### config.mk
export PLATFORM = asap7
export DESIGN_NAME = hazard_control_unit
export DESIGN_NICKNAME = d
export VERILOG_FILES = /design/src/rtl/hazard_control_unit.sv
export SDC_FILE = /design/constraint.sdc
export NUM_CORES = 1
export LEC_CHECK = 0
export ABC_CLOCK_PERIOD_IN_PS = 197
export BUFFER_PORTS_ARGS = -buffer_cell BUFx4_ASAP7_75t_R
export CORE_MARGIN = 1
export CORE_UTILIZATION = 35
export CORNER = TC
export DETAILED_ROUTE_END_ITERATION = 8
export GPL_TIMING_DRIVEN = 0
export PLACE_DENSITY = 0.84
export SETUP_SLACK_MARGIN = 15.0
export SYNTH_ARGS = -nofsm -noshare
export SYNTH_HDL_FRONTEND = slang
export SYNTH_SLANG_ARGS = --single-unit
### constraint.sdc
# times in ps, capacitances in fF
create_clock -name i_clk -period 197 [get_ports i_clk]
set_input_delay 29.55 -clock i_clk [delete_from_list [all_inputs] [get_ports i_clk]]
set_output_delay 29.55 -clock i_clk [all_outputs]
set_load 3 [all_outputs]
### src/rtl/hazard_control_unit.sv
// Load-use / branch / memory-busy hazard controller for the 5-stage MIPS pipeline.
// Optional stall/flush performance counters are enabled by defining HAZARD_PERF_CNT_EN.
module hazard_control_unit #(
  parameter int REG_ADDR_W      = 5,
  parameter int LOAD_USE_CYCLES = 1,
  parameter int CNT_W           = 2
) (
  input  logic                  i_clk,
  input  logic                  i_rst,
  input  logic                  i_ID_EX_MemRead,
  input  logic [REG_ADDR_W-1:0] i_ID_EX_RtAddr,
  input  logic [REG_ADDR_W-1:0] i_IF_ID_RsAddr,
  input  logic [REG_ADDR_W-1:0] i_IF_ID_RtAddr,
  input  logic                  i_IF_ID_UsesRt,
  input  logic                  i_BranchTaken,
  input  logic                  i_MemBusy,
  output logic                  o_PCWrite,
  output logic                  o_IF_ID_Write,
  output logic                  o_Stall,
  output logic                  o_Flush_IF_ID,
  output logic                  o_Flush_ID_EX,
  output logic                  o_Freeze,
  output logic [31:0]           o_StallCount,
  output logic [31:0]           o_FlushCount
);

  typedef enum logic {ST_IDLE = 1'b0, ST_STALL = 1'b1} state_t;

  // Bubbles still owed after the detect cycle, minus one (STALL exits when cnt hits 0).
  localparam logic [CNT_W-1:0] LP_CNT_INIT =
    (LOAD_USE_CYCLES > 1) ? CNT_W'(LOAD_USE_CYCLES - 2) : {CNT_W{1'b0}};

  state_t           r_state;
  logic [CNT_W-1:0] r_cnt;

  logic w_hit;
  logic w_pc_write;
  logic w_if_id_write;
  logic w_stall;
  logic w_flush;
  logic w_freeze;

  // Load-use hazard detect; writes to $0 never create a dependency.
  always_comb begin
    w_hit = 1'b0;
    if (i_ID_EX_MemRead && (i_ID_EX_RtAddr != {REG_ADDR_W{1'b0}})) begin
      w_hit = (i_ID_EX_RtAddr == i_IF_ID_RsAddr) ||
              (i_IF_ID_UsesRt && (i_ID_EX_RtAddr == i_IF_ID_RtAddr));
    end else begin
      w_hit = 1'b0;
    end
  end

  // Output decode: reset, then memory busy, then branch, then load-use stall.
  always_comb begin
    w_pc_write    = 1'b1;
    w_if_id_write = 1'b1;
    w_stall       = 1'b0;
    w_flush       = 1'b0;
    w_freeze      = 1'b0;
    if (i_rst) begin
      w_pc_write    = 1'b1;
      w_if_id_write = 1'b1;
    end else if (i_MemBusy) begin
      w_freeze      = 1'b1;
      w_pc_write    = 1'b0;
      w_if_id_write = 1'b0;
    end else if (i_BranchTaken) begin
      w_flush       = 1'b1;
    end else if ((r_state == ST_STALL) || w_hit) begin
      w_stall       = 1'b1;
      w_pc_write    = 1'b0;
      w_if_id_write = 1'b0;
    end else begin
      w_stall       = 1'b0;
    end
  end

  // Stall FSM and bubble counter; everything holds while memory is busy.
  always_ff @(posedge i_clk or posedge i_rst) begin
    if (i_rst) begin
      r_state <= ST_IDLE;
      r_cnt   <= {CNT_W{1'b0}};
    end else if (i_MemBusy) begin
      r_state <= r_state;
      r_cnt   <= r_cnt;
    end else if (i_BranchTaken) begin
      r_state <= ST_IDLE;
      r_cnt   <= {CNT_W{1'b0}};
    end else begin
      case (r_state)
        ST_IDLE: begin
          if (w_hit && (LOAD_USE_CYCLES > 1)) begin
            r_state <= ST_STALL;
            r_cnt   <= LP_CNT_INIT;
          end else begin
            r_state <= ST_IDLE;
          end
        end
        ST_STALL: begin
          if (r_cnt == {CNT_W{1'b0}}) begin
            r_state <= ST_IDLE;
          end else begin
            r_cnt <= r_cnt - {{(CNT_W-1){1'b0}}, 1'b1};
          end
        end
        default: begin
          r_state <= ST_IDLE;
          r_cnt   <= {CNT_W{1'b0}};
        end
      endcase
    end
  end

`ifdef HAZARD_PERF_CNT_EN
  logic [31:0] r_stall_count;
  logic [31:0] r_flush_count;

  // Performance counters; stall/flush are already suppressed while frozen.
  always_ff @(posedge i_clk or posedge i_rst) begin
    if (i_rst) begin
      r_stall_count <= 32'd0;
      r_flush_count <= 32'd0;
    end else begin
      if (w_stall) begin
        r_stall_count <= r_stall_count + 32'd1;
      end
      if (w_flush) begin
        r_flush_count <= r_flush_count + 32'd1;
      end
    end
  end

  assign o_StallCount = r_stall_count;
  assign o_FlushCount = r_flush_count;
`else
  assign o_StallCount = 32'd0;
  assign o_FlushCount = 32'd0;
`endif

  assign o_PCWrite     = w_pc_write;
  assign o_IF_ID_Write = w_if_id_write;
  assign o_Stall       = w_stall;
  assign o_Flush_IF_ID = w_flush;
  assign o_Flush_ID_EX = w_flush;
  assign o_Freeze      = w_freeze;

endmodule
# == After elaboration in Yosys (flattened, before gate mapping) ==
# Cells that the tools add are included.
# totals
out_inout_bits,70
input_bits,21
register_bits,3
wordCells,36
# classes
n_addsub,1
n_reduce_logical,8
n_eq_ne,3
bitwise_logic,2
n_mux,20
# op_table
operator,n
1-bit 2-to-1 mux,16
5-bit equality test,2
2-bit 2-to-1 mux,3
5-bit nonzero test,1
3-bit AND reduction,1
1-bit logical AND,2
2-bit zero test,1
1-bit logical OR,2
2-bit != test (second input constant),1
1-bit NOT,2
1-bit case mux with 2 select lines,1
2-bit nonzero test,1
2-bit by 1-bit subtractor with 2-bit output (second input constant),1

# == Longest topological paths before layout ==
# Gate-level depths: netlist (run 1).
# logic_depth
ltp_word,9
ltp_mapped,5
mapped_depth_nobuf,4

# == Worst setup path before layout (run 1) ==
# OpenSTA, ideal clock, no wires.
# synth_timing
path_type,input-to-output
startpoint,input i_IF_ID_RsAddr[1]
endpoint,output o_PCWrite
setup_slack_ps,-7.8
t_required_ps,167.4
path_buffers,1
arrival_time_ps,175.3
path_stages,5
path_cell_list,XOR2x2 OR5x1 OA21x2 OA21x2 BUFx2
# synth_between
elab_chain_cells,8
# synth_rtl
element,line,source
start: declaration,12,"input logic [REG_ADDR_W-1:0] i_IF_ID_RsAddr,"
5-bit equality test,47,w_hit = (i_ID_EX_RtAddr == i_IF_ID_RsAddr) ||
1-bit logical OR,47,
1-bit 2-to-1 mux,46,if (i_ID_EX_MemRead && (i_ID_EX_RtAddr != {REG_ADDR_W{1'b0}})) begin
1-bit logical OR,70,end else if ((r_state == ST_STALL) || w_hit) begin
1-bit 2-to-1 mux (4 in a row),--,
end: declaration,17,"output logic o_PCWrite,"
# Every way passes these cells.

# == Worst setup path in the final report (run 1) ==
# layout_timing
startpoint,register r_state
endpoint,output o_PCWrite
# layout_between
elab_chain_cells,5
# layout_rtl
element,line,source
start: declaration,33,state_t r_state;
start signal: assignment,85,r_state <= r_state;
1-bit logical OR,70,
1-bit 2-to-1 mux,70,
1-bit 2-to-1 mux,68,end else if (i_BranchTaken) begin
1-bit 2-to-1 mux,64,end else if (i_MemBusy) begin
1-bit 2-to-1 mux,61,if (i_rst) begin
# Every way passes these cells.

==> results of run 1 <==
## what timing repair did
item	4_1_cts	5_1_grt
gates resized for setup	28	1
pin swaps	17	1
setup endpoints to repair	4	4
setup buffers	3	0
## synth_stat cells
master	n	share of area (%)
AND2x2	1	0.86
AO21x1	1	0.86
TIELOx1	1	0.43
XOR2x1	1	1.7
OR5x1	3	3.5
NAND2x1	2	1.7
AND3x1	1	0.86
BUFx2	66	48
OAI21x1	2	2.3
OA21x2	5	5.0
XNOR2x2	1	1.6
DFFASRHQNx1	3	11
XOR2x2	8	13
OR4x1	3	3.0
OR3x1	2	1.7
INVx1	5	2.2
TIEHIx1	1	0.43
AOI21x1	2	2.3
## path summary, 6_finish.rpt
kind	endpoint	slack, ps	cells after the start
setup / recovery	o_PCWrite	-28	5
hold / removal	r_cnt[0]	7	2
setup reg to reg	r_cnt[0]	19	4
hold reg to reg	r_cnt[0]	59	1
max in group asynchronous	r_state	173	2
min in group i_clk	r_cnt[0]	30	3
## cell families (layout without fill, tap and decap cells)
family	Yosys count	count (layout)	share of synthesized area [%]
xor+xnor	10	10	16.0
buf+inv	71	104	49.7
simple gates	12	12	11.7
other cells	2	67	0.865
flops	3	3	11.2
compound gates	10	10	10.5
## metrics by stage
| stage | TNS, ps | instances | setup slack [ps] | total power (uW) | hold slack [ps] |
|---|---|---|---|---|---|
| global placement | -110 | 237 | -51.4 | 89.6 | 48.7 |
| detailed placement | -111 | 237 | -51.8 | 89.8 | 48.4 |
| finish | -67.8 | 244 | -27.5 | 125 | 7.15 |
| CTS | -71.2 | 244 | -28.8 | 124 | 6.25 |
| floorplan | -4.45 | 173 | -4.45 | 72.3 | 17.3 |
| global route | -87.4 | 244 | -33.6 | 131 | 6.64 |
## registers in the layout, summed over array words and instances, names as in the netlist
| name | cells |
|---|---|
| r_cnt | 2 |
| r_state | 1 |
## report_power, final
part / switching, uW / total, uW / internal (uW) / leakage (uW)
logic: 42.2 / 86.2 / 44.0 / 0.0181
clock network: 9.17 / 29.4 / 20.2 / 0.000273
registers: 0.00000491 / 9.74 / 9.74 / 0.000419
## cell type report
class                           instances  area (sq um)
Tap cell                               38          1.11
Inverter                                5         0.248
Sequential cell                         3          1.14
Tie cell                               67          2.93
Clock buffer                            4         0.292
Buffer                                 66          4.88
Multi-Input combinational cell         32          3.86
Fill cell                             156          9.23
Timing Repair Buffer                   29          3.73
## placed cells by master (no fill, tap or decap), types with 5 or more instances in the layout
cell	count
OA21x2	5
TIELOx1	64
XOR2x2	8
BUFx4f	8
BUFx4	10
BUFx6f	6
BUFx2	69
## layer usage
layer  global-route usage, %  vias to the layer above  wire [um]
M7                         0                        -          0
M6                         0                        0          0
M5                      5.55                        0         47
M4                      5.91                       48         60
M3                      8.94                      114         84
M2                      7.50                      376         53
M1                         -                      406          -
==> impl_metrics.ini, run 1 <==
[outcome]
outcome = finished with violations
violations = setup timing

[sta]
rsz0062_at_grt = yes
setup_slack_ps = -27.5
slew_headroom_pct = 89.0
finalHoldViolations = 0
max_freq_mhz = 4450
period_needed_ps = 225
tightestPinTransition_ps = 35.3
slew_violations = 0
setup_viol = 3
period_share_pct = 114
skew_ps = 1.13

[yosys]
syn_area_per_cell_sq_um = 0.0937
ys_ff_latch = 3
synthesis.area_sq_um = 10.1
synth_warnings = 1
synth_seq_area_share_pct = 11.2
ys_types = 18
netlist_instances = 108

[critical_path]
worst_path_largest_cell_delay_ps = 59
critPathLaunch = r_state
path_cells = OR3x1 -> OA21x2 -> OA21x2 -> BUFx6f -> BUFx6f
crit_arrival_ps = 195
cp.required_ps = 167
cp_max_fo = 2
crit_family = flip-flops
cp.buffers_inverters = 2
end_kind = output port
crit_slowest_cell = DFFASRHQNx1
path_class = register to output port
cp-start-kind = register
r2r_start = r_state

[die]
rows = 19
start_util_pct = 36.9
die_h_um = 7.38
boundaryPins = 91
die_w_um = 7.38
core_area_sq_um = 27.4
dieArea_sq_um = 54.4

[global_route]
grt_pass1_vias = 956
globalRouteOverflowTotal = 0
grt_pass1_wl_um = 364
grt_usage_pct = 5.48
grt_max_degree = 9

[drt]
antenna_left = 0
vias = 944
vias_per_cell = 3.87
avgRoutedWirePerCell_um = 1.00
drt_iter0_drc = 2
drc = 0
drt_first_pass_iters = 2
drt-total-wl_um = 244

[layout]
post-route-util_pct = 66.3
drive_above_1_share_pct = 56.3
nNetsFinal = 228
diodes = 0
design_area_sq_um = 18.2
area.growth.synth_to_final_pct = 79.8

[cts]
holdBufCountCts = 0
clock_sinks = 3
root_buffer = BUFx2
numCtsBuffers = 3
cts_tree = built
insertion_delay_ps = 34
max-clock-path-buffers = 2
htreeDepth = 1
clk_pin_slew_worst_paths_ps = 9

[power]
p_leak_uw = 0.0188
vdd_ir_drop_max_v = 0.00309
power_density_nw_per_um2 = 6890

[flow_run]
maxCapViolCount = 0

[placement]
routabilityCongestion = 0.484
dpl_cell_area_sq_um = 16.8
io_buffers = 26
hpwl_um = 232

[worst_hold_path]
hp-class = input port to async pin
(Power assumes the default switching activity.)
==> run 2: changes to the inputs <==
- PLACE_DENSITY: 0.84 -> 0.8
- SKIP_CTS_REPAIR_TIMING: default -> 1
==> impl_metrics.ini, run 2 (synthesis results as in run 1) <==
[layout]
most-common-layout-cells = BUFx2, TIELOx1, BUFx4
drive_above_1_share_pct = 56.1
largestRegisters = r_cnt: 2 flops, r_state: 1 flops
design_area_sq_um = 17.8
area.growth.synth_to_final_pct = 75.6
largest_reg_flops = 2
nNetsFinal = 227
instances_no_fill = 243
final_common_cell = BUFx2
diodes = 0
regMostFlops = r_cnt

[drt]
drt-total-wl_um = 236
antenna_left = 0
drt_first_pass_iters = 2
avgRoutedWirePerCell_um = 0.971
vias = 903
m3_wirelength_um = 82
wl_m2_um = 57
m4_wirelength_um = 53
vias_per_cell = 3.72
drc = 0
drt_iter0_drc = 1

[cts]
clock_sinks = 3
max-clock-path-buffers = 2
insertion_delay_ps = 34
clk_pin_slew_worst_paths_ps = 9
cts_tree = built
htreeDepth = 1
root_buffer = BUFx2
numCtsBuffers = 3

[placement]
routabilityCongestion = 0.484
dpl_cell_area_sq_um = 16.8
hpwl_um = 227
io_buffers = 26
dp.cells = 237

[power]
vdd_ir_drop_max_v = 0.00323
p_leak_uw = 0.0179
power.total_uw = 123
power_density_nw_per_um2 = 6910

[sta]
period_share_pct = 122
finalHoldViolations = 0
period_needed_ps = 239
max_freq_mhz = 4180
slew_violations = 0
setup_viol = 3
slew_headroom_pct = 86.5
tightestPinTransition_ps = 43.1
rsz0062_at_grt = yes
skew_ps = 1.07
setup_slack_ps = -42.5

[global_route]
grt_pass1_wl_um = 332
grt_usage_pct = 4.93
globalRouteOverflowTotal = 0
grt_max_degree = 9
grt_pass1_vias = 916

[die]
rows = 19
dieArea_sq_um = 54.4
core_area_sq_um = 27.4
boundaryPins = 91
die_h_um = 7.38
start_util_pct = 36.9
die_w_um = 7.38

[critical_path]
end_kind = output port
crit_arrival_ps = 210
crit_family = flip-flops
worst_path_largest_cell_delay_ps = 70
cp_max_fo = 4
path_cells = OR3x1 -> OA21x2 -> OA21x2 -> BUFx6f -> BUFx6f
cp-start-kind = register
cp.required_ps = 167
r2r-end = r_cnt[0]
r2r_cells = 3
path_class = register to output port
worst-r2r-setup-slack_ps = 23
cp.buffers_inverters = 2
r2r_start = r_state
crit_slowest_cell = DFFASRHQNx1

[outcome]
outcome = finished with violations
violations = setup timing

[flow_run]
maxCapViolCount = 0

[worst_hold_path]
hp-class = input port to async pin
==> run 2: worst reg2reg max path, stage delays in order, from the launching register on <==
cell and delay (ps):
DFFASRHQNx1 70, BUFx3 30, OR5x1 42, OAI21x1 11
==> run 2: how the worst max path moves through the flow <==
stage,startpoint,to,slack [ps],depth (start not counted)
floorplan,i_IF_ID_RsAddr[1],o_PCWrite,-4,5
global placement,i_ID_EX_RtAddr[3],o_PCWrite,-52,7
detailed placement,i_ID_EX_RtAddr[3],o_PCWrite,-52,7
CTS,r_state,o_PCWrite,-61,5
global route,r_state,o_PCWrite,-49,5
finish,r_state,o_PCWrite,-42,5
==> run 2: per-layer routing <==
metal	global-route usage (%)	vias up	share of wire [%]
M1	-	404	-
M2	7.80	352	24
M3	6.93	100	35
M4	5.43	47	22
M5	5.14	0	18
M6	0	0	0
M7	0	-	0
==> run 2: report_power, final <==
| part | leakage [uW] | switching [uW] | total (uW) | internal [uW] |
|---|---|---|---|---|
| clock | 0.000273 | 8.85 | 29.0 | 20.2 |
| combinational | 0.0172 | 42.0 | 84.1 | 42.1 |
| sequential | 0.000419 | 0.00000490 | 9.75 | 9.75 |
==> run 2: stage by stage <==
| step | hold slack, ps | worst slack, ps | util, % | TNS [ps] |
|---|---|---|---|---|
| finish | 7.23 | -42.5 | 64.8 | -101 |
| global route | 6.24 | -48.9 | 64.8 | -118 |
| CTS | 12.9 | -60.9 | 62.3 | -138 |
| detailed placement | 48.3 | -52.0 | 61.2 | -112 |
| global placement | 48.0 | -51.7 | 61.2 | -112 |
| floorplan | 17.3 | -4.45 | - | -4.45 |
==> run 2: layout make-up <==
| class | instances | area (sq um) |
|---|---|---|
| fillers | 165 | 9.65 |
| plain buffers | 66 | 4.88 |
| multi-input cells | 32 | 3.86 |
| repair buffers | 28 | 3.31 |
| tie cells | 67 | 2.93 |
| flip-flops and latches | 3 | 1.14 |
| well taps | 38 | 1.11 |
| clock buffers | 4 | 0.292 |
| inverters | 5 | 0.248 |
==> run 3: changes to the inputs <==
- SKIP_LAST_GASP: default -> 1
==> impl_metrics.ini, run 3 (synthesis results as in run 1) <==
[power]
power_density_nw_per_um2 = 6920
vdd_ir_drop_max_v = 0.00323
p_leak_uw = 0.0179

[critical_path]
worst-r2r-setup-slack_ps = 14
cp-start-kind = register
cp.required_ps = 167
r2r_start = r_state
end_kind = output port
crit_arrival_ps = 210
path_class = register to output port
cp_max_fo = 4
r2r-end = r_cnt[0]
r2r_cells = 3

[outcome]
violations = setup timing
outcome = finished with violations

[sta]
slew_violations = 0
tightestPinTransition_ps = 43.1
setup_viol = 3
finalHoldViolations = 0
period_share_pct = 122
setup_slack_ps = -42.5
rsz0062_at_grt = yes
skew_ps = 1.07
slew_headroom_pct = 86.5
max_freq_mhz = 4180
finalSetupTns_ps = -101
period_needed_ps = 239

[layout]
drive_above_1_share_pct = 56.1
area.growth.synth_to_final_pct = 75.6
final_common_cell = BUFx2
regMostFlops = r_cnt
largest_reg_flops = 2
diodes = 0
nNetsFinal = 227
most-common-layout-cells = BUFx2, TIELOx1, BUFx4
largestRegisters = r_cnt: 2 flops, r_state: 1 flops

[drt]
m3_wirelength_um = 82
m4_wirelength_um = 53
vias_per_cell = 3.72
vias = 905
drt-total-wl_um = 235
drt_iter0_drc = 1
drt_first_pass_iters = 2
wl_m2_um = 57
antenna_left = 0
avgRoutedWirePerCell_um = 0.967
drc = 0

[placement]
hpwl_um = 227
routabilityCongestion = 0.484
preCtsSetupSlack_ps = -52.0
io_buffers = 26

[cts]
root_buffer = BUFx2
htreeDepth = 1
max-clock-path-buffers = 2
cts_tree = built
insertion_delay_ps = 34
clk_pin_slew_worst_paths_ps = 9
numCtsBuffers = 3
clock_sinks = 3

[die]
core_area_sq_um = 27.4
dieArea_sq_um = 54.4
die_w_um = 7.38
die_h_um = 7.38
rows = 19
boundaryPins = 91
start_util_pct = 36.9

[global_route]
grt_usage_pct = 4.93
globalRouteOverflowTotal = 0
grt_max_degree = 9
grt_pass1_wl_um = 332
grt_pass1_vias = 916

[flow_run]
maxCapViolCount = 0

[worst_hold_path]
hp-class = input port to async pin
run 3: how the worst max path moves through the flow:
stage / from / to / slack, ps / cells past startpoint
after floorplan: i_IF_ID_RsAddr[1] / o_PCWrite / -4 / 5
after global placement: i_ID_EX_RtAddr[3] / o_PCWrite / -52 / 7
after detailed placement: i_ID_EX_RtAddr[3] / o_PCWrite / -52 / 7
after CTS: r_state / o_PCWrite / -61 / 5
after global routing: r_state / o_PCWrite / -49 / 5
final: r_state / o_PCWrite / -42 / 5
run 3: worst max-delay path, stage by stage (launching register included):
cell and delay [ps]:
DFFASRHQNx1 70, OR3x1 35, OA21x2 18, OA21x2 19, BUFx6f 17, BUFx6f 16
run 3: cell type report:
| class | count | area (sq um) |
|---|---|---|
| Buffer | 66 | 4.88 |
| Clock buffer | 4 | 0.292 |
| Fill cell | 165 | 9.65 |
| Inverter | 5 | 0.248 |
| Multi-Input combinational cell | 32 | 3.86 |
| Sequential cell | 3 | 1.14 |
| Tap cell | 38 | 1.11 |
| Tie cell | 67 | 2.93 |
| Timing Repair Buffer | 28 | 3.31 |
run 3: power by group:
group          switching (uW)  leakage [uW]  internal (uW)
clock network            8.85      0.000273           20.2
registers          0.00000490      0.000419           9.75
logic                    42.0        0.0172           42.1
total                    50.9        0.0179           72.0
run 3: through the flow:
step                cell area, sq um  hold slack [ps]  instances  utilization (%)  power [uW]
detailed placement              16.8             48.3        237             61.2        89.7
floorplan                       13.0             17.3        173                -        72.3
global placement                16.8             48.0        237             61.2        89.5
global route                    17.8             6.24        243             64.8         129
finish                          17.8             7.60        243             64.8         123
CTS                             17.1             12.9        241             62.3         119
run 3: metal layers:
metal | vias up | part of all wire [%] | GRT usage [%]
M1 | 404 | - | -
M7 | - | 0 | 0
M3 | 97 | 35 | 6.93
M5 | 0 | 18 | 5.14
M2 | 357 | 24 | 7.80
M4 | 47 | 23 | 5.43
M6 | 0 | 0 | 0
